File: config.mk
export PLATFORM = asap7
export DESIGN_NAME = frame_serializer_flat
export DESIGN_NICKNAME = d
export VERILOG_FILES = /design/src/rtl/frame_serializer_pkg.sv /design/src/rtl/frame_serializer_if.sv /design/src/rtl/frame_serializer_bit_timer.sv /design/src/rtl/frame_serializer.sv /design/src/flat_wrapper.sv
export SDC_FILE = /design/constraint.sdc
export NUM_CORES = 1
export LEC_CHECK = 0
export ABC_CLOCK_PERIOD_IN_PS = 450
export BUFFER_PORTS_ARGS = -buffer_cell BUFx2_ASAP7_75t_R
export CAP_MARGIN = 20
export CORE_UTILIZATION = 55
export CORNER = TC
export CTS_CLUSTER_SIZE = 10
export DETAILED_ROUTE_END_ITERATION = 10
export GPL_ROUTABILITY_DRIVEN = 0
export HOLD_SLACK_MARGIN = 2.0
export PLACE_DENSITY = 0.87
export SLEW_MARGIN = 20
export SYNTH_ARGS = -nofsm -noshare
export SYNTH_HDL_FRONTEND = slang
export SYNTH_HIERARCHICAL = 1
export SYNTH_MINIMUM_KEEP_SIZE = 0
export SYNTH_SLANG_ARGS = --single-unit
export TNS_END_PERCENT = 20
File: constraint.sdc
# times in ps, capacitances in fF
create_clock -name clk -period 450 [get_ports clk]
set_input_delay 0 -clock clk [delete_from_list [all_inputs] [get_ports clk]]
set_output_delay 0 -clock clk [all_outputs]
set_load 1 [all_outputs]
File: src/rtl/frame_serializer_pkg.sv
// Shared constants and helpers for the framed-word serializer.
// Frame layout is {marker, payload[2:0], marker}; both markers must be 1.
package frame_pkg;

  localparam int FRAME_W       = 5;
  localparam int MARKER_HI_IDX = 4;
  localparam int MARKER_LO_IDX = 0;

  localparam logic IDLE_LEVEL = 1'b0;

  typedef logic [1:0] state_t;
  localparam state_t ST_IDLE  = 2'd0;
  localparam state_t ST_SHIFT = 2'd1;
  localparam state_t ST_GAP   = 2'd2;

  function automatic logic markers_ok(input logic [FRAME_W-1:0] w);
    return w[MARKER_HI_IDX] & w[MARKER_LO_IDX];
  endfunction

endpackage

File: src/rtl/frame_serializer_if.sv
// Valid/ready word handshake between the encoding stage and the serializer.
interface frame_serializer_if;
  import frame_pkg::*;

  logic               in_valid;
  logic [FRAME_W-1:0] in_word;
  logic               in_ready;

  modport master (output in_valid, output in_word, input in_ready);
  modport slave  (input in_valid, input in_word, output in_ready);

endinterface

File: src/rtl/frame_serializer_bit_timer.sv
// Loadable down-counter; tc flags the last enabled cycle of a loaded period.
module bit_timer #(
  parameter int CNT_W = 8
) (
  input  logic             clk,
  input  logic             rst_n,
  input  logic             load,
  input  logic [CNT_W-1:0] load_val,
  input  logic             en,
  output logic             tc
);

  logic [CNT_W-1:0] count_q;
  logic [CNT_W-1:0] count_d;

  assign tc = en && (count_q == '0);

  always_comb begin
    count_d = count_q;
    if (load) begin
      count_d = load_val;
    end else if (en && (count_q != '0)) begin
      count_d = count_q - CNT_W'(1);
    end
  end

  always_ff @(posedge clk or negedge rst_n) begin
    if (!rst_n) begin
      count_q <= '0;
    end else begin
      count_q <= count_d;
    end
  end

endmodule

File: src/rtl/frame_serializer.sv
// Serializes a marker-checked 5-bit framed word MSB-first, each bit held
// BIT_DIV clocks, followed by GAP_BITS idle bit-times.
module frame_serializer
  import frame_pkg::*;
#(
  parameter int BIT_DIV  = 4,
  parameter int GAP_BITS = 1,
  parameter int W        = FRAME_W
) (
  input  logic                     clk,
  input  logic                     rst_n,
  frame_serializer_if.slave        up,
  output logic                     ser_out,
  output logic                     busy,
  output logic                     frame_err,
  output logic [7:0]               sent_count
);

  localparam int           GAP_CYC  = GAP_BITS * BIT_DIV;
  localparam logic [7:0]   DIV_LOAD = 8'(BIT_DIV - 1);
  localparam logic [11:0]  GAP_LOAD = (GAP_CYC > 0) ? 12'(GAP_CYC - 1) : 12'd0;
  localparam logic [2:0]   LAST_BIT = 3'(W - 1);

  state_t        state_q, state_d;
  logic [W-1:0]  shift_q, shift_d;
  logic [2:0]    bit_cnt_q, bit_cnt_d;
  logic          ser_q, ser_d;
  logic          err_q, err_d;
  logic          rdy_q, rdy_d;
  logic [7:0]    cnt_q, cnt_d;

  logic          div_load, div_en, div_tc;
  logic          gap_load, gap_en, gap_tc;
  logic          accept;

  bit_timer #(.CNT_W(8)) u_div_timer (
    .clk      (clk),
    .rst_n    (rst_n),
    .load     (div_load),
    .load_val (DIV_LOAD),
    .en       (div_en),
    .tc       (div_tc)
  );

  bit_timer #(.CNT_W(12)) u_gap_timer (
    .clk      (clk),
    .rst_n    (rst_n),
    .load     (gap_load),
    .load_val (GAP_LOAD),
    .en       (gap_en),
    .tc       (gap_tc)
  );

  assign accept = rdy_q && up.in_valid && (state_q == ST_IDLE);

  always_comb begin
    state_d   = state_q;
    shift_d   = shift_q;
    bit_cnt_d = bit_cnt_q;
    ser_d     = ser_q;
    err_d     = 1'b0;
    cnt_d     = cnt_q;
    div_load  = 1'b0;
    div_en    = 1'b0;
    gap_load  = 1'b0;
    gap_en    = 1'b0;

    case (state_q)
      ST_IDLE: begin
        ser_d = IDLE_LEVEL;
        if (accept) begin
          if (markers_ok(up.in_word)) begin
            // ser_out carries the first bit on the cycle right after acceptance
            shift_d   = up.in_word;
            bit_cnt_d = '0;
            div_load  = 1'b1;
            ser_d     = up.in_word[W-1];
            state_d   = ST_SHIFT;
          end else begin
            err_d = 1'b1;
          end
        end
      end

      ST_SHIFT: begin
        div_en = 1'b1;
        if (div_tc) begin
          if (bit_cnt_q == LAST_BIT) begin
            cnt_d   = cnt_q + 8'd1;
            ser_d   = IDLE_LEVEL;
            shift_d = '0;
            if (GAP_BITS > 0) begin
              state_d  = ST_GAP;
              gap_load = 1'b1;
            end else begin
              state_d = ST_IDLE;
            end
          end else begin
            shift_d   = shift_q << 1;
            ser_d     = shift_q[W-2];
            bit_cnt_d = bit_cnt_q + 3'd1;
            div_load  = 1'b1;
          end
        end
      end

      ST_GAP: begin
        gap_en = 1'b1;
        ser_d  = IDLE_LEVEL;
        if (gap_tc) begin
          state_d = ST_IDLE;
        end
      end

      default: begin
        state_d = ST_IDLE;
        ser_d   = IDLE_LEVEL;
      end
    endcase

    // Registered so in_ready stays low through reset and rises after release.
    rdy_d = (state_d == ST_IDLE);
  end

  always_ff @(posedge clk or negedge rst_n) begin
    if (!rst_n) begin
      state_q   <= ST_IDLE;
      shift_q   <= '0;
      bit_cnt_q <= '0;
      ser_q     <= IDLE_LEVEL;
      err_q     <= 1'b0;
      rdy_q     <= 1'b0;
      cnt_q     <= '0;
    end else begin
      state_q   <= state_d;
      shift_q   <= shift_d;
      bit_cnt_q <= bit_cnt_d;
      ser_q     <= ser_d;
      err_q     <= err_d;
      rdy_q     <= rdy_d;
      cnt_q     <= cnt_d;
    end
  end

  assign up.in_ready = rdy_q;
  assign ser_out     = ser_q;
  assign busy        = (state_q != ST_IDLE);
  assign frame_err   = err_q;
  assign sent_count  = cnt_q;

endmodule
File: src/flat_wrapper.sv
// flat-port wrapper written by rule: the top's interface ports become plain ports
module frame_serializer_flat import frame_pkg::*;
#(
  parameter int BIT_DIV  = 4,
  parameter int GAP_BITS = 1,
  parameter int W        = FRAME_W
)
  (clk, rst_n, ser_out, busy, frame_err, sent_count, up_in_valid, up_in_word, up_in_ready);
  frame_serializer_if up_i ();
  input  logic clk;
  input  logic rst_n;
  output logic ser_out;
  output logic busy;
  output logic frame_err;
  output logic [7:0] sent_count;
  input wire logic [$bits(up_i.in_valid)-1:0] up_in_valid;
  input wire logic [$bits(up_i.in_word)-1:0] up_in_word;
  output wire logic [$bits(up_i.in_ready)-1:0] up_in_ready;
  assign up_i.in_valid = up_in_valid;
  assign up_i.in_word = up_in_word;
  assign up_in_ready = up_i.in_ready;
  frame_serializer #(.BIT_DIV(BIT_DIV), .GAP_BITS(GAP_BITS), .W(W)) u_core (.clk(clk), .rst_n(rst_n), .up(up_i), .ser_out(ser_out), .busy(busy), .frame_err(frame_err), .sent_count(sent_count));
endmodule
File: asap7_excerpts/config.mk
# From asap7/config.mk (excerpt)
# A value set with ?= is a default, which the design's own settings replace.
export DONT_USE_CELLS          = *x1p*_ASAP7* *xp*_ASAP7*
export DONT_USE_CELLS          += SDF* ICG*
export IO_PLACER_H             ?= M4
export IO_PLACER_V             ?= M5
export MIN_ROUTING_LAYER       ?= M2
export MIN_CLK_ROUTING_LAYER   ?= M4
export MAX_ROUTING_LAYER       ?= M7
File: asap7_excerpts/tech.lef
# From asap7/lef/asap7_tech_1x_201209.lef (excerpt)
LAYER M1
  TYPE ROUTING ;
  DIRECTION VERTICAL ;
  PITCH 0.036 ;
  WIDTH 0.018 ;
END M1
LAYER M2
  TYPE ROUTING ;
  DIRECTION HORIZONTAL ;
  WIDTH 0.018 ;
  PITCH 0.045 0.036 ;
END M2
LAYER M3
  TYPE ROUTING ;
  DIRECTION VERTICAL ;
  PITCH 0.036 ;
  WIDTH 0.018 ;
END M3
LAYER M4
  TYPE ROUTING ;
  DIRECTION HORIZONTAL ;
  PITCH 0.048 ;
  WIDTH 0.024 ;
END M4
LAYER M5
  TYPE ROUTING ;
  DIRECTION VERTICAL ;
  PITCH 0.048 ;
  WIDTH 0.024 ;
END M5
LAYER M6
  TYPE ROUTING ;
  DIRECTION HORIZONTAL ;
  PITCH 0.064 ;
  WIDTH 0.032 ;
END M6
LAYER M7
  TYPE ROUTING ;
  DIRECTION VERTICAL ;
  PITCH 0.064 ;
  WIDTH 0.032 ;
  TYPE ROUTING ;
  DIRECTION VERTICAL ;
END M7
# From asap7/lef/asap7sc7p5t_28_R_1x_220121a.lef (excerpt)
SITE asap7sc7p5t
  CLASS CORE ;
  SIZE 0.054 BY 0.270 ;
END asap7sc7p5t
File: asap7_excerpts/setRC.tcl
# From asap7/setRC.tcl (excerpt)
# Resistance in kohm and capacitance in fF, per um of wire. Final timing uses extracted values instead.
set_layer_rc -layer M2 -resistance 4.62311E-02 -capacitance 1.84542E-01
set_layer_rc -layer M3 -resistance 3.63251E-02 -capacitance 1.53955E-01
set_layer_rc -layer M4 -resistance 2.03083E-02 -capacitance 1.89434E-01
set_layer_rc -layer M5 -resistance 1.93005E-02 -capacitance 1.71593E-01
set_layer_rc -layer M6 -resistance 1.18619E-02 -capacitance 1.76146E-01
set_layer_rc -layer M7 -resistance 1.25311E-02 -capacitance 1.47030E-01
set_wire_rc -signal -resistance 3.23151E-02 -capacitance 1.73323E-01
set_wire_rc -clock -resistance 5.13971E-02 -capacitance 1.44549E-01
File: asap7_excerpts/cells.lib
/* Excerpt of the cell library that the flow read, with its values unchanged. Cells: for some kinds
   of gate, the type with the most instances after synthesis of the first run. Some cells of the
   worst setup path after synthesis of the first run are included. Delay tables are given for some
   arcs of that path, cut to the rows and columns near its slews and loads. Further tables are
   examples, with their first few index points only. Units and nominal conditions, the same in each
   file, are given once. Other cells, attributes and tables are omitted. */
/* asap7/lib/NLDM/asap7sc7p5t_INVBUF_RVT_TT_nldm_220122.lib.gz */
library (asap7sc7p5t_INVBUF_RVT_TT_nldm_211120) {
  delay_model : table_lookup;
  capacitive_load_unit (1,ff);
  leakage_power_unit : "1pW";
  time_unit : "1ps";
  voltage_unit : "1V";
  input_threshold_pct_fall : 50;
  input_threshold_pct_rise : 50;
  nom_temperature : 25;
  nom_voltage : 0.7;
  output_threshold_pct_fall : 50;
  output_threshold_pct_rise : 50;
  slew_lower_threshold_pct_fall : 10;
  slew_lower_threshold_pct_rise : 10;
  slew_upper_threshold_pct_fall : 90;
  slew_upper_threshold_pct_rise : 90;
  operating_conditions (PVT_0P7V_25C) {
    process : 1;
    temperature : 25;
    voltage : 0.7;
  }
  lu_table_template (delay_template_7x7_x1) {
    variable_1 : input_net_transition;
    variable_2 : total_output_net_capacitance;
  }
  power_lut_template (power_template_7x7_x1) {
    variable_1 : input_transition_time;
    variable_2 : total_output_net_capacitance;
  }
  cell (BUFx6f_ASAP7_75t_R) {
    area : 0.1458;
    pin (Y) {
      direction : output;
      function : "A";
      max_capacitance : 184.32;
      timing () {
        related_pin : "A";
        timing_sense : positive_unate;
        timing_type : combinational;
        cell_fall (delay_template_7x7_x1) {
          index_1 ("10, 20, 40");
          index_2 ("5.76, 11.52");
          values ( \
            "19.9362, 23.7036", \
            "23.4789, 27.2467", \
            "29.6023, 33.501" \
          );
        }
      }
    }
    pin (A) {
      direction : input;
      capacitance : 1.20287;
      rise_capacitance : 1.20169;
      fall_capacitance : 1.20287;
    }
  }
  cell (INVx1_ASAP7_75t_R) {
    area : 0.04374;
    leakage_power () {
      value : 51.1588;
    }
    pin (Y) {
      direction : output;
      function : "!A";
      max_capacitance : 46.08;
      timing () {
        related_pin : "A";
        timing_sense : negative_unate;
        timing_type : combinational;
        cell_fall (delay_template_7x7_x1) {
          index_1 ("5, 10, 20, 40, 80");
          index_2 ("1.44, 2.88, 5.76, 11.52");
          values ( \
            "8.39622, 13.0781, 22.4237, 41.1426", \
            "10.1596, 14.8368, 24.1492, 42.761", \
            "13.3743, 18.4017, 27.697, 46.399", \
            "17.8226, 24.5832, 35.049, 53.655", \
            "23.7179, 33.1966, 47.1425, 68.0362" \
          );
        }
      }
      internal_power () {
        related_pin : "A";
        rise_power (power_template_7x7_x1) {
          index_1 ("5, 10");
          index_2 ("0.72, 1.44");
          values ( \
            "0.121576, 0.124757", \
            "0.116237, 0.119238" \
          );
        }
      }
    }
    pin (A) {
      direction : input;
      capacitance : 0.619928;
      rise_capacitance : 0.619928;
      fall_capacitance : 0.619647;
    }
  }
}
/* asap7/lib/NLDM/asap7sc7p5t_OA_RVT_TT_nldm_211120.lib.gz */
library (asap7sc7p5t_OA_RVT_TT_nldm_211120) {
  cell (OA211x2_ASAP7_75t_R) {
    area : 0.11664;
    leakage_power () {
      value : 158.446;
    }
    pin (Y) {
      direction : output;
      function : "(A1 * B * C) + (A2 * B * C)";
      max_capacitance : 92.16;
    }
    pin (A1) {
      direction : input;
      capacitance : 0.488092;
      rise_capacitance : 0.483123;
      fall_capacitance : 0.488092;
    }
    pin (A2) {
      direction : input;
      capacitance : 0.516908;
      rise_capacitance : 0.516651;
      fall_capacitance : 0.516908;
    }
    pin (B) {
      direction : input;
      capacitance : 0.393812;
      rise_capacitance : 0.393812;
      fall_capacitance : 0.387549;
    }
    pin (C) {
      direction : input;
      capacitance : 0.404454;
      rise_capacitance : 0.404454;
      fall_capacitance : 0.395856;
    }
  }
}
/* asap7/lib/NLDM/asap7sc7p5t_SEQ_RVT_TT_nldm_220123.lib */
library (asap7sc7p5t_SEQ_RVT_TT_nldm_220123) {
  lu_table_template (delay_template_7x7) {
    variable_1 : input_net_transition;
    variable_2 : total_output_net_capacitance;
  }
  power_lut_template (passive_power_template_7x1) {
    variable_1 : input_transition_time;
  }
  cell (DFFASRHQNx1_ASAP7_75t_R) {
    area : 0.37908;
    leakage_power () {
      value : 288.555;
    }
    pin (QN) {
      direction : output;
      function : "IQN";
      max_capacitance : 46.08;
      timing () {
        related_pin : "CLK";
        timing_sense : non_unate;
        timing_type : rising_edge;
        cell_fall (delay_template_7x7) {
          index_1 ("5, 10");
          index_2 ("2.88, 5.76, 11.52");
          values ( \
            "67.2161, 80.6453, 102.26", \
            "68.9454, 82.3745, 103.994" \
          );
        }
      }
    }
    pin (CLK) {
      direction : input;
      capacitance : 0.462899;
      rise_capacitance : 0.462899;
      fall_capacitance : 0.461096;
      internal_power () {
        when : "(!D * !RESETN * !SETN * !QN)";
        rise_power (passive_power_template_7x1) {
          index_1 ("5, 10, 20");
          values ( \
            "0.267014, 0.264108, 0.259228" \
          );
        }
      }
    }
    pin (D) {
      direction : input;
      capacitance : 0.561679;
      rise_capacitance : 0.561679;
      fall_capacitance : 0.558755;
    }
    pin (RESETN) {
      direction : input;
      capacitance : 0.73979;
      rise_capacitance : 0.73979;
      fall_capacitance : 0.737324;
    }
    pin (SETN) {
      direction : input;
      capacitance : 1.07945;
      rise_capacitance : 1.07724;
      fall_capacitance : 1.07945;
    }
    ff (IQN,IQNN) {
      clear : "!SETN";
      clocked_on : "CLK";
      next_state : "!D";
      preset : "!RESETN";
    }
  }
}
/* asap7/lib/NLDM/asap7sc7p5t_SIMPLE_RVT_TT_nldm_211120.lib.gz */
library (asap7sc7p5t_SIMPLE_RVT_TT_nldm_211120) {
  lu_table_template (delay_template_7x7_x1) {
    variable_1 : input_net_transition;
    variable_2 : total_output_net_capacitance;
  }
  cell (NAND2x1_ASAP7_75t_R) {
    area : 0.08748;
    leakage_power () {
      value : 91.2355;
    }
    pin (Y) {
      direction : output;
      function : "(!A) + (!B)";
      max_capacitance : 46.08;
      timing () {
        related_pin : "A";
        timing_sense : negative_unate;
        timing_type : combinational;
        cell_rise (delay_template_7x7_x1) {
          index_1 ("20, 40");
          index_2 ("0.72, 1.44, 2.88");
          values ( \
            "15.7507, 18.7545, 24.5881", \
            "21.3315, 25.3203, 32.1452" \
          );
        }
      }
    }
    pin (A) {
      direction : input;
      capacitance : 0.990183;
      rise_capacitance : 0.990183;
      fall_capacitance : 0.953971;
    }
    pin (B) {
      direction : input;
      capacitance : 0.990331;
      rise_capacitance : 0.988843;
      fall_capacitance : 0.990331;
    }
  }
  cell (NOR2x1_ASAP7_75t_R) {
    area : 0.08748;
    pin (Y) {
      direction : output;
      function : "(!A * !B)";
      max_capacitance : 46.08;
      timing () {
        related_pin : "B";
        timing_sense : negative_unate;
        timing_type : combinational;
        cell_rise (delay_template_7x7_x1) {
          index_1 ("10, 20, 40");
          index_2 ("0.72, 1.44");
          values ( \
            "9.71345, 12.7294", \
            "12.2779, 15.8252", \
            "15.6756, 20.4139" \
          );
        }
      }
    }
    pin (A) {
      direction : input;
      capacitance : 1.00136;
      rise_capacitance : 0.963743;
      fall_capacitance : 1.00136;
    }
    pin (B) {
      direction : input;
      capacitance : 1.01718;
      rise_capacitance : 1.01718;
      fall_capacitance : 1.01471;
    }
  }
  cell (OR5x1_ASAP7_75t_R) {
    area : 0.11664;
    pin (Y) {
      direction : output;
      function : "(A) + (B) + (C) + (D) + (E)";
      max_capacitance : 46.08;
      timing () {
        related_pin : "B";
        timing_sense : positive_unate;
        timing_type : combinational;
        cell_fall (delay_template_7x7_x1) {
          index_1 ("5, 10, 20");
          index_2 ("0.72, 1.44");
          values ( \
            "40.2912, 44.8073", \
            "41.3453, 45.8883", \
            "43.4673, 48.015" \
          );
        }
      }
    }
    pin (A) {
      direction : input;
      capacitance : 0.516661;
      rise_capacitance : 0.516661;
      fall_capacitance : 0.515297;
    }
    pin (B) {
      direction : input;
      capacitance : 0.469667;
      rise_capacitance : 0.458156;
      fall_capacitance : 0.469667;
    }
    pin (C) {
      direction : input;
      capacitance : 0.468006;
      rise_capacitance : 0.456165;
      fall_capacitance : 0.468006;
    }
    pin (D) {
      direction : input;
      capacitance : 0.468636;
      rise_capacitance : 0.457041;
      fall_capacitance : 0.468636;
    }
    pin (E) {
      direction : input;
      capacitance : 0.505944;
      rise_capacitance : 0.493509;
      fall_capacitance : 0.505944;
    }
  }
}
[Word-level counts from Yosys, hierarchy flattened]
Cells that the tools add are included.
Operators by class
  bitwise gates (word level): 1
  mux-type cells: 38
  eq/ne operators: 7
  reductions and logical operators: 19
  add/subtract/negate cells: 4
  multipliers: 0
  order comparisons: 0
  divide/modulo/power cells: 0
  shift operators: 0
Operator list (number)
  two-way mux 12 bit: 2
  two-way mux 1 bit: 16
  two-way mux 4 bit: 4
  two-way mux 8 bit: 2
  zero test 12 bit: 1
  two-way mux 3 bit: 4
  nonzero test 12 bit: 1
  subtractor 12 x 1 -> 12 bit (second input constant): 1
  two-way mux 2 bit: 5
  adder 8 x 1 -> 8 bit (second input constant): 1
  zero test 8 bit: 1
  one-hot mux 4 bit (2 select lines): 1
  nonzero test 2 bit: 4
  nonzero test 8 bit: 1
  subtractor 8 x 1 -> 8 bit (second input constant): 1
  logical AND 1 bit: 6
  one-hot mux 2 bit (3 select lines): 1
  one-hot mux 3 bit (2 select lines): 1
  AND reduction 5 bit: 1
  zero test 2 bit: 2
  inequality test 2 x 1 -> 1 bit (second input constant): 2
  inequality test 2 bit (second input constant): 2
  one-hot mux 1 bit (2 select lines): 2
  AND reduction 4 bit: 1
  6 further kinds: 6
Storage, ports and cells
  register bits: 40
  bits in read-only memories: 0
  memory bits (writable): 0
  latch bits: 0
  memories kept: 0
  logic and storage cells: 78

[Longest topological paths before layout]
Gate-level depths: netlist of the first run.
  word-level depth: 6
  gate-level depth with buffers: 15
  depth with buffers taken out: 13

[Modules after synthesis]
Netlist of the first run, hierarchy kept.
By module, submodules not included
  frame_serializer: cells an instance 103, instances 1, area each 15.280 um2
  bit_timer (u_core.u_gap_timer): cells an instance 108, instances 1, area each 14.463 um2
  bit_timer (u_core.u_div_timer): cells an instance 58, instances 1, area each 7.873 um2

[Least setup slack after synthesis of the first run]
No wires, ideal clock.
  path kind: register to register
  start point: reg u_core.state_q[0]
  end point: reg u_core.u_gap_timer.count_q[3]
  path buffers: 2
  arrival: 455.8 ps
  clock period less this slack: 475.4 ps
  data required time: 430.4 ps
  stages on the path, launching flop included: 16
  path slack: -25.4 ps
  cells stage by stage: DFFASRHQNx1 -> INVx1 -> NAND2x1 -> INVx1 -> AND3x1 -> NAND3x1 -> NOR2x1 -> INVx1 -> OR5x1 -> BUFx6f -> INVx1 -> INVx1 -> NAND2x1 -> BUFx3 -> OA211x2 -> OA211x2
Between the ends
  longest elaborated chain between the ends: 6
Ends and longest elaborated chain
  start, declared: line frame_serializer.sv:24  | state_t state_q, state_d;
  start signal, assigned: line frame_serializer.sv:135  | state_q <= state_d;
  equality test 2 x 1 -> 1 bit *: line frame_serializer.sv:68  | case (state_q)
  two-way mux 1 bit *: line frame_serializer.sv:68
  via u_core.div_en: line frame_serializer.sv:32  | logic div_load, div_en, div_tc;
  logical AND 1 bit *: line frame_serializer_bit_timer.sv:16  | assign tc = en && (count_q == '0);
  via u_core.div_tc: line frame_serializer.sv:32
  two-way mux 1 bit *: line frame_serializer.sv:87  | if (div_tc) begin
  two-way mux 1 bit *: line frame_serializer.sv:68
  via u_core.gap_load: line frame_serializer.sv:33  | logic gap_load, gap_en, gap_tc;
  two-way mux 12 bit / nonzero test 2 bit (equally long branches)
  end signal, assigned: line frame_serializer_bit_timer.sv:31  | count_q <= count_d;
  end, declared: line frame_serializer_bit_timer.sv:13  | logic [CNT_W-1:0] count_q;
The timed path passes the listed nets; every way through them passes the cells marked *.
A chain may end at the register's enable or synchronous reset.

[Worst setup path in the final report of the first run]
  start point: reg u_core.state_q[0]
  end point: reg u_core.u_div_timer.count_q[4]
Between the ends
  longest elaborated chain between the ends: 6
Ends and longest elaborated chain (line)
  equality test 2 x 1 -> 1 bit *: frame_serializer.sv:68
  two-way mux 1 bit *: frame_serializer.sv:68
  via u_core.div_en: frame_serializer.sv:32
  logical AND 1 bit *: frame_serializer_bit_timer.sv:16
  via u_core.div_tc: frame_serializer.sv:32
  two-way mux 1 bit *: frame_serializer.sv:87
  one-hot mux 1 bit (2 select lines) *: frame_serializer.sv:68
  via u_core.div_load: frame_serializer.sv:32
  two-way mux 8 bit / nonzero test 2 bit (equally long branches)
  end signal, assigned: frame_serializer_bit_timer.sv:31
  end, declared: frame_serializer_bit_timer.sv:13
Marked as above.

[Use of the excerpt's cells after synthesis of the first run]
Cells by type
  INVx1: number 43, total area 1.881 um2
  DFFASRHQNx1: number 40, total area 15.163 um2
  NAND2x1: number 16, total area 1.400 um2
  OA211x2: number 14, total area 1.633 um2
  OR5x1: number 7, total area 0.816 um2
  BUFx6f: number 5, total area 0.729 um2
  NOR2x1: number 3, total area 0.262 um2
  other types (31): number 141, total area 15.732 um2
  total: number 269, total area 37.616 um2

[Cell delays on the worst setup path before layout of the first run]
No wires, ideal clock.
Start of the path
  path kind: register to register
  launch clock arrival: 0.0 ps
Arc by arc
  DFFASRHQNx1: timing arc CLK->QN, edges rise->fall, slew at the input 0.0 ps, load capacitance 3.19 fF, cell delay 67.0 ps
  INVx1: timing arc A->Y, edges fall->rise, slew at the input 40.2 ps, load capacitance 3.63 fF, cell delay 31.3 ps
  NAND2x1: timing arc A->Y, edges rise->fall, slew at the input 39.8 ps, load capacitance 3.86 fF, cell delay 24.6 ps
  INVx1: timing arc A->Y, edges fall->rise, slew at the input 39.3 ps, load capacitance 3.70 fF, cell delay 31.3 ps
  AND3x1: timing arc C->Y, edges rise->rise, slew at the input 40.1 ps, load capacitance 1.78 fF, cell delay 34.3 ps
  NAND3x1: timing arc C->Y, edges rise->fall, slew at the input 22.5 ps, load capacitance 2.07 fF, cell delay 16.4 ps
  NOR2x1: timing arc B->Y, edges fall->rise, slew at the input 24.9 ps, load capacitance 1.09 fF, cell delay 15.1 ps
  INVx1: timing arc A->Y, edges rise->fall, slew at the input 18.2 ps, load capacitance 2.12 fF, cell delay 15.1 ps
  OR5x1: timing arc B->Y, edges fall->fall, slew at the input 18.1 ps, load capacitance 1.20 fF, cell delay 46.1 ps
  BUFx6f: timing arc A->Y, edges fall->fall, slew at the input 19.9 ps, load capacitance 6.56 fF, cell delay 24.0 ps
  INVx1: timing arc A->Y, edges fall->rise, slew at the input 12.3 ps, load capacitance 2.19 fF, cell delay 15.4 ps
  INVx1: timing arc A->Y, edges rise->fall, slew at the input 22.2 ps, load capacitance 5.39 fF, cell delay 27.3 ps
  NAND2x1: timing arc A->Y, edges fall->rise, slew at the input 39.1 ps, load capacitance 1.15 fF, cell delay 23.4 ps
  BUFx3: timing arc A->Y, edges rise->rise, slew at the input 24.0 ps, load capacitance 7.72 fF, cell delay 30.7 ps
  OA211x2: timing arc A2->Y, edges rise->rise, slew at the input 26.8 ps, load capacitance 0.52 fF, cell delay 29.2 ps
  OA211x2: timing arc A2->Y, edges rise->rise, slew at the input 10.4 ps, load capacitance 0.56 fF, cell delay 24.5 ps
At the end point
  arrival: 455.8 ps
  data required time: 430.4 ps
  path slack: -25.4 ps

==> out/qor.txt, run 1 <==
CP Launch Type = register
Logic pwr share = 0.345
combinational family with the most area after synthesis = simple AND/OR/NAND/NOR gates
global-route usage over all layers = 0.0802
Core Area = 66.5 sq um
TritonCTS buffer count = 5
Routed Antenna Nets = 0
Post-synth ARST share = 1.00
Clock power frac = 0.198
Routed M3 length = 385 um
Routed WL = 688 um
status = completed
CTS clock-pin slew for the worst setup and hold paths = 43 ps
hold slack = 2.99 ps
M4 routed WL = 54 um
htree depth = 2
CP required = 490 ps
RSZ-0062 raised after global routing = no
fin. max-slew vios = 0
commonest register cell after synthesis = DFFASRHQNx1
Routed wire per std cell = 1.63 um
DR vias = 2746
Int Pwr = 174 uW
Gate Count Post-Synth = 269
PD cells = 6150 nW/um^2
DRC Markers = 0
Synth Warn # = 35
XOR/XNOR Fraction of Synth Area = 0.0484
pin count of the biggest net entering global routing = 41
Nets = 370
Data arrival, critical path = 475 ps
clock sinks = 40
number of max-cap violations = 0
DP Wirelength = 460 um
root buf cell = BUFx2
Clk Latency, worst-skew pair = 57 ps
Worst-Margin Slew = 172 ps
M2 Wirelength = 229 um
Flop pwr share = 0.457
ratio of cells with drive above 1 in the final layout = 0.347
flops & latches, synth = 40
Crit. End Element = register
remaining global-route overflow = 0
Core Util, Final = 0.669
synth unique cells = 38
Tot Pwr = 274 uW
Die Height = 10.3 um
first-pass GRT wire length = 1140 um
post-synthesis sequential area ratio = 0.403
min Tclk post-route = 434 ps
Switching Fraction = 0.364
DRT Pass-1 Iters = 3
R2R depth = 13
crit path kind = register to register
crit path max fanout = 11
simple-gate area share of the yosys netlist = 0.245
compound-cell area share of the yosys netlist = 0.208
# Post-CTS Setup Buffers = 0
Fill cells = 301
Die X = 10.3 um
number of global-route vias before repair = 2545
Psw = 99.6 uW
Clock Skew = 6.42 ps
Setup TNS Final = 0 ps
Area Overhead vs Synth = 18.3%
Leak = 35.4 nW
relative max-transition margin = 0.461
achievable frequency = 2300 MHz
DRT iter0 DRCs = 47
die area = 105 sq um
Core Rows = 30
Mapped Area = 37.6 sq um
port buffer count = 19
adder-cell share of the synthesized area = 0
fin crit share = 0.965
Avg Inst Size Synth = 0.140 sq um
vias per cell = 6.49
CTS tree = done
Final Hold Vio Count = 0
Final Setup Violations = 0
worst min path class = primary input to asynchronous set/reset pin
initial core utilization = 0.566
io pins = 20
VDD IR max = 1.81 mV
Antenna Cells = 0
clock tree buffer depth = 2
==> synthesized netlist by cell type, drive strengths merged (2+ instances only) <==
cell | instances | area share
AND3 | 14 | 0.033
AND2 | 15 | 0.036
BUF | 13 | 0.037
INV | 45 | 0.054
XNOR2 | 9 | 0.040
XOR2 | 2 | 0.0085
NOR2 | 3 | 0.0070
NAND2 | 18 | 0.045
OR2 | 4 | 0.0093
OR5 | 7 | 0.022
AOI21 | 4 | 0.012
AOI211 | 2 | 0.0093
AO21 | 13 | 0.031
OA21 | 9 | 0.024
OAI21 | 6 | 0.019
OA211 | 14 | 0.043
DFFASRHQN | 40 | 0.40
OAI22 | 2 | 0.0078
TIEHI | 3 | 0.0035
NAND3 | 2 | 0.0085
AND4 | 8 | 0.023
OA221 | 6 | 0.037
OR3 | 14 | 0.033
AO222 | 3 | 0.014
OR4 | 7 | 0.019
AND5 | 3 | 0.0093
==> cell type report <==
| class | count | area (sq um) | area share |
|---|---|---|---|
| Tap cell | 60 | 1.75 | 0.0393 |
| Tie cell | 60 | 2.62 | 0.0590 |
| Sequential cell | 40 | 15.2 | 0.341 |
| Timing Repair Buffer | 43 | 3.22 | 0.0724 |
| Clock inverter | 3 | 0.277 | 0.00623 |
| Clock buffer | 5 | 0.365 | 0.00819 |
| Multi-Input combinational cell | 167 | 19.0 | 0.427 |
| Inverter | 45 | 2.08 | 0.0469 |
==> placed cells by master (no fill, tap or decap), types with 7 or more instances in the layout <==
cell type	synthesis	routed
OA211x2	14	14
OA21x2	9	9
OR3x1	14	14
INVx1	43	39
DFFASRHQNx1	40	40
NAND2x1	16	15
OR5x1	7	7
AND2x2	14	14
BUFx2	3	42
TIELOx1	1	16
TIEHIx1	3	44
AND3x1	14	14
AO21x1	12	12
==> stage by stage <==
| step | cells | instance area [sq um] | worst slack (ps) |
|---|---|---|---|
| final | 423 | 44.5 | 15.5 |
| after global routing | 423 | 44.5 | 3.65 |
| after CTS | 423 | 44.3 | 0.0530 |
| after detailed placement | 397 | 42.4 | 7.64 |
| after global placement | 397 | 42.4 | 13.6 |
| after floorplan | 325 | 40.1 | 3.67 |
==> critical path: stages, from the launching register on <==
cell and delay [ps]:
DFFASRHQNx1 73, INVx2 22, NAND2x1 16, INVx2 18, AND3x1 33, NAND3x1 17, NOR2x1 17, INVx1 17
OR3x1 52, OAI21x1 49, INVx2 35, AND2x2 31, AOI21x1 11, OA211x2 27
==> repair_timing <==
| action | in CTS | in global routing |
|---|---|---|
| hold endpoints to repair | 46 | 0 |
| hold buffers | 18 | 0 |
| gates resized for setup | 0 | 3 |
| endpoints found under the setup margin | 0 | 11 |
==> worst paths after layout <==
| check | start | end | slack, ps |
|---|---|---|---|
| max reg2reg | u_core/state_q[0] | u_core/u_div_timer/count_q[4] | 16 |
| min reg2reg | u_core/u_gap_timer/count_q[7] | u_core/u_gap_timer/count_q[7] | 59 |
| max in group asynchronous | rst_n | u_core/u_div_timer/count_q[5] | 411 |
| min | rst_n | u_core/frame_err | 3 |
| min in group clk | up_in_word[4] | u_core/frame_err | 14 |
| max | u_core/state_q[0] | u_core/u_div_timer/count_q[4] | 16 |
==> power groups by stage <==
stage          sequential, mW  combinational [mW]  clock (mW)
6_report                0.125              0.0945      0.0543
5_1_grt                 0.126              0.0984      0.0573
4_1_cts                 0.124              0.0931      0.0547
3_5_place_dp            0.127              0.0890           0
3_3_place_gp            0.127              0.0881           0
2_1_floorplan           0.124              0.0797           0
==> logic make-up (layout without fill, tap and decap cells) <==
kind of cell | after synthesis | after routing
xor gates and xnor gates | 11 | 11
and+or+nand+nor | 95 | 95
AOI/OAI and AO/OA | 61 | 61
other | 4 | 60
buffers and inverters | 58 | 96
DFF | 40 | 40
==> state kept, by name, summed over array words and instances, names as in the netlist <==
signal / flops
u_core/u_div_timer/count_q: 8
u_core/ser_out: 1
u_core/sent_count: 8
u_core/frame_err: 1
u_core/up.in_ready: 1
u_core/shift_q: 4
u_core/u_gap_timer/count_q: 12
u_core/state_q: 2
u_core/bit_cnt_q: 3
==> routing by layer <==
| layer | vias to the layer above | global-route usage | share of wire |
|---|---|---|---|
| M2 | 1490 | 0.170 | 0.33 |
| M3 | 173 | 0.179 | 0.56 |
| M7 | - | 0 | 0 |
| M5 | 0 | 0.0249 | 0.025 |
| M4 | 27 | 0.0127 | 0.078 |
| M1 | 1056 | - | - |
| M6 | 0 | 0 | 0 |
(Power assumes the default switching activity.)
==> run 2: changes to the inputs <==
- CORE_UTILIZATION: 55 -> 25
- CTS_BUF_LIST: unset -> BUFx4_ASAP7_75t_R BUFx8_ASAP7_75t_R
- PLACE_DENSITY: 0.87 -> 0.52
==> run 2 against run 1 <==
  * Cell count up 6.9%
  * Total power increased by 3.9%
  * Via count decreased by 4.3%
  * Register-to-register slack improved by 6 ps
  * Count of clock-buffer cells in the layout rose by 2
  * Global-route usage fell by 3.9 points
  * Flip-flop and latch count stayed put
  * Design area rose by 2.0%
  * Critical path depth is the same
==> out/qor.txt, run 2 (synthesis results as in run 1) <==
status = completed
CTS clock-pin slew for the worst setup and hold paths = 25 ps
Routed WL = 671 um
Core Area = 148 sq um
number of max-cap violations = 0
root buf cell = BUFx4
Clk Latency, worst-skew pair = 57 ps
fin. max-slew vios = 0
htree depth = 2
Fill cells = 714
ratio of cells with drive above 1 in the final layout = 0.340
port buffer count = 19
RSZ-0062 raised after global routing = no
clock tree buffer depth = 2
pre-CTS WS = 25.8 ps
Final Hold Vio Count = 0
Routed Antenna Nets = 0
max reg flops = 12
die area = 204 sq um
Crit. End Element = register
min Tclk post-route = 429 ps
Core Util, Final = 0.306
TritonCTS buffer count = 5
DRT iter0 DRCs = 53
relative max-transition margin = 0.434
commonest non-fill, non-tap cell in the layout = TIEHIx1
Clock Skew = 3.70 ps
CTS-repair resized insts = 0
worst min path class = primary input to asynchronous set/reset pin
Routed wire per std cell = 1.48 um
VDD IR max = 1.52 mV
Worst-Margin Slew = 181 ps
DP Wirelength = 484 um
Core Rows = 45
most frequent cells in the layout = TIEHIx1 (44), INVx1 (40), DFFASRHQNx1 (40)
vias per cell = 5.82
crit path max fanout = 11
Nets = 369
number of global-route vias before repair = 2498
Antenna Cells = 0
Leak = 35.4 nW
fin cells = 452
Die X = 14.3 um
post-route setup slack = 21.4 ps
DRT Pass-1 Iters = 4
CTS tree = done
PD cells = 6270 nW/um^2
multi-input logic area = 18.9 sq um
Final Setup Violations = 0
Setup TNS Final = 0 ps
Reg with most FFs = u_core/u_gap_timer/count_q
Data arrival, critical path = 468 ps
CP Launch Type = register
placed cell count = 428
global-route usage over all layers = 0.0414
initial core utilization = 0.254
Die Height = 14.3 um
Tot Pwr = 285 uW
Register Area = 15.2 sq um
DR vias = 2629
DRC Markers = 0
clock sinks = 40
# Post-CTS Setup Buffers = 0
fin crit share = 0.952
Post-CTS Hold Buffers = 16
Area Overhead vs Synth = 20.7%
CP required = 489 ps
io pins = 20
achievable frequency = 2330 MHz
crit path kind = register to register
pin count of the biggest net entering global routing = 41
remaining global-route overflow = 0
first-pass GRT wire length = 1130 um
-- run 2: cell count changes in the layout (fill, tap and decap cells not counted) --
cell	delta
BUFx2	-7
BUFx4	+6
BUFx3	+1
BUFx8	+1
INVx1	+1
INVx2	-1
INVx3	-1
INVx6	-1
NAND2x1	+1
NAND2x2	-1
OR2x2	+1
OR2x6	-1
-- run 2: critical path: stages, from the launching register on --
cell,delay (ps)
DFFASRHQNx1,68
INVx2,21
NAND2x1,16
INVx2,18
AND3x1,33
NAND3x1,17
NOR2x1,16
INVx1,16
OR5x1,48
INVx1,17
INVx2,13
NAND2x1,49
OA211x2,43
OA222x2,33
-- run 2: path summary, 6_finish.rpt --
check	start	end	slack (ps)	cells past startpoint
worst max register to register	u_core/state_q[0]	u_core/u_gap_timer/count_q[1]	21	13
worst min-delay path	rst_n	u_core/u_div_timer/count_q[4]	2	3
worst min register to register	u_core/u_gap_timer/count_q[7]	u_core/u_gap_timer/count_q[7]	62	1
max in group asynchronous	rst_n	u_core/sent_count[1]	408	3
worst max-delay path	u_core/state_q[0]	u_core/u_gap_timer/count_q[1]	21	13
min in group clk	up_in_valid	u_core/frame_err	10	5
-- run 2: metal layers --
metal	wire length (um)	track usage	vias up
M2	282	0.0934	1463
M6	0	0	0
M3	339	0.0832	81
M4	27	0.0113	26
M5	20	0.0134	0
M1	-	-	1059
M7	0	0	-
-- run 2: final cells by class --
cell class / instances / share of cell area
clock buffer: 7 / 0.0173
clock inverter: 1 / 0.00193
inverter: 45 / 0.0456
multi-input combinational: 167 / 0.416
sequential: 40 / 0.334
tap: 90 / 0.0578
tie: 60 / 0.0578
timing repair buffer: 42 / 0.0697
-- run 2: metrics by stage --
step	hold WS, ps	cell area (sq um)
after CTS	5.74	45.4
final	2.09	45.4
after detailed placement	23.5	43.3
after global placement	23.0	43.3
after global routing	7.59	45.4
after floorplan	-21.2	40.1
-- run 2: power by group --
part / total [mW] / internal [mW] / switching (mW)
Combinational: 0.0917 / 0.0534 / 0.0383
Clock: 0.0687 / 0.0325 / 0.0362
Sequential: 0.124 / 0.105 / 0.0190
Total: 0.285 / 0.191 / 0.0934
==> run 3: changes to the inputs <==
- ABC_AREA: unset -> 1
- CAP_MARGIN: 20 -> unset
==> run 3 against run 2 <==
  * Synthesized cell count increased by 14%
  * Die area increased by 9.1%
  * First-iteration DRC count decreased by 62%
  * Count of clock-buffer cells in the layout decreased by 1
  * Synthesized area increased by 11%
  * Critical path depth unchanged
  * Design area increased by 11%
  * Clock power decreased by 4.2%
  * Register-to-register slack improved by 10 ps
  * Largest power group is now combinational cells
  * Highest routed layer unchanged
==> out/qor.txt, run 3 <==
DP Wirelength = 534 um
synth unique cells = 32
VDD IR max = 1.90 mV
combinational family with the most area after synthesis = simple AND/OR/NAND/NOR gates
global-route usage over all layers = 0.0427
Die X = 14.9 um
die area = 222 sq um
most frequent cells after synthesis = DFFASRHQNx1 (40), INVx1 (40), NAND2x1 (40), OAI21x1 (30), NOR2x1 (26)
CP cell instances = NAND2x1, NOR2x1, NAND2x1, NOR2x1, NAND3x2, INVx1, NAND2x1, AND2x2, INVx3, INVx1, OA21x2, AOI22x1, OAI21x1
CTS tree = done
achievable frequency = 2390 MHz
RR Endpoint = u_core/u_div_timer/count_q[1]
pin count of the biggest net entering global routing = 41
commonest non-fill, non-tap cell in the layout = TIEHIx1
Post-synth ARST share = 1.00
Leak = 38.3 nW
Routed WL = 721 um
Routed Antenna Nets = 0
DR vias = 2706
XOR/XNOR Fraction of Synth Area = 0.0385
number of global-route vias before repair = 2659
Avg Inst Size Synth = 0.135 sq um
Max stage delay cell, worst path = DFFASRHQNx1
remaining global-route overflow = 0
Core Rows = 47
vias per cell = 5.39
RR Startpoint = u_core/u_div_timer/count_q[0]
adder-cell share of the synthesized area = 0
Routed wire per std cell = 1.44 um
Core Area = 163 sq um
clock tree buffer depth = 2
Final Hold Vio Count = 0
root buf cell = BUFx4
CTS-repair resized insts = 0
worst min path class = primary input to asynchronous set/reset pin
DRT Pass-1 Iters = 2
Data arrival, critical path = 458 ps
port buffer count = 19
CP bufs+invs = 3
post-route setup slack = 31.8 ps
status = completed
TritonCTS buffer count = 5
Synth Warn # = 35
crit path max fanout = 16
compound-cell area share of the yosys netlist = 0.209
Fill cells = 794
first-pass GRT wire length = 1230 um
Gate Count Post-Synth = 308
R2R depth = 13
Die Height = 14.9 um
CP most frequent cell = NAND2x1
crit path kind = register to register
Setup TNS Final = 0 ps
Clk Latency, worst-skew pair = 59 ps
fin. max-slew vios = 0
RSZ-0062 raised after global routing = no
fin crit share = 0.929
relative max-transition margin = 0.410
Clock Skew = 4.36 ps
Yosys top cell by area = DFFASRHQNx1
flops & latches, synth = 40
simple-gate area share of the yosys netlist = 0.319
pre-CTS WS = 15.2 ps
CP required = 490 ps
CP delay by family, top = simple AND/OR/NAND/NOR gates
Reg with most FFs = u_core/u_gap_timer/count_q
Worst-Margin Slew = 189 ps
DRT iter0 DRCs = 20
slowest stage delay, CP = 85 ps
initial core utilization = 0.255
Final Setup Violations = 0
io pins = 20
area share of the largest cell type after synthesis = 0.364
CP Launch Type = register
fin cells = 502
Tot Pwr = 410 uW
top post-synthesis cells by area = DFFASRHQNx1 (36%), NAND2x1 (8.4%), OAI21x1 (8.4%), NOR2x1 (5.5%), AOI21x1 (4.8%)
number of max-cap violations = 0
Area Overhead vs Synth = 20.7%
post-synthesis sequential area ratio = 0.364
ratio of cells with drive above 1 in the final layout = 0.279
DRC Markers = 0
most frequent cells in the layout = TIEHIx1 (44), INVx1 (40), NAND2x1 (40), DFFASRHQNx1 (40), BUFx2 (35)
min Tclk post-route = 418 ps
placed cell count = 476
Antenna Cells = 0
Mapped Area = 41.6 sq um
clock sinks = 40
CTS clock-pin slew for the worst setup and hold paths = 26 ps
max reg flops = 12
commonest register cell after synthesis = DFFASRHQNx1
Nets = 415
Crit. End Element = register
htree depth = 2
FF-to-FF setup slack = 32 ps
PD cells = 8150 nW/um^2
==> run 3: cell count changes after synthesis, moves of 10 or more <==
cell	before	now
NOR2x1	3	26
NAND2x1	16	40
OA211x2	14	0
AND3x1	14	4
OAI21x1	6	30
AOI21x1	4	17
==> run 3: worst max path at each step <==
| stage | start | to | slack, ps | cells past startpoint |
|---|---|---|---|---|
| after global placement | u_core/state_q[0] | u_core/u_div_timer/count_q[0] | 24 | 14 |
| after floorplan | u_core/state_q[1] | u_core/u_gap_timer/count_q[5] | 11 | 11 |
| after CTS | u_core/state_q[0] | u_core/u_div_timer/count_q[1] | 15 | 14 |
| final | u_core/u_div_timer/count_q[0] | u_core/u_div_timer/count_q[1] | 32 | 13 |
| after global routing | u_core/u_div_timer/count_q[0] | u_core/u_div_timer/count_q[1] | 8 | 13 |
| after detailed placement | u_core/state_q[0] | u_core/u_div_timer/count_q[5] | 15 | 14 |
==> run 3: layer usage <==
metal  wire length, um  GRT usage  part of all wire  vias to the layer above
M7                   0          0                 0                        -
M6                   0          0                 0                        0
M4                  26     0.0152             0.036                       21
M1                   -          -                 -                     1117
M5                  15     0.0108             0.021                        0
M3                 375     0.0887              0.52                       55
M2                 304     0.0923              0.42                     1513
==> run 3: report_power, final <==
| part | internal [mW] | switching (mW) |
|---|---|---|
| clock network | 0.0287 | 0.0371 |
| registers | 0.126 | 0.0330 |
| logic | 0.0859 | 0.0988 |
==> run 3: worst min-delay path, cell delays in order <==
cell and delay (ps):
BUFx2 13, BUFx2 15, BUFx2 77
==> run 3: cells by family (layout without fill, tap and decap cells) <==
logic type / Yosys count / after routing
XOR/XNOR: 10 / 10
AND/OR/NAND/NOR: 124 / 124
buffers and inverters: 52 / 96
AO/OA/AOI/OAI: 78 / 78
other: 4 / 60
flip-flops: 40 / 40
==> run 3: cell type report <==
| class | count | area [sq um] | area share |
|---|---|---|---|
| Multi-Input combinational cell | 212 | 23.6 | 0.469 |
| Sequential cell | 40 | 15.2 | 0.302 |
| Timing Repair Buffer | 42 | 3.16 | 0.0630 |
| Tap cell | 94 | 2.74 | 0.0545 |
| Tie cell | 60 | 2.62 | 0.0522 |
| Inverter | 46 | 2.17 | 0.0432 |
| Clock buffer | 6 | 0.685 | 0.0136 |
| Clock inverter | 2 | 0.117 | 0.00232 |
==> run 3: stage by stage <==
step,hold WS (ps),util,area (sq um)
floorplan,-21.2,-,44.1
global placement,28.2,0.295,48.1
detailed placement,28.9,0.295,48.1
CTS,3.28,0.307,50.1
global route,3.85,0.308,50.3
finish,3.08,0.308,50.3
==> run 3: what timing repair did <==
action,in CTS,in global routing
hold buffers,16,0
setup buffers,0,2
endpoints found under the setup margin,0,4
endpoints found under the hold margin,46,0
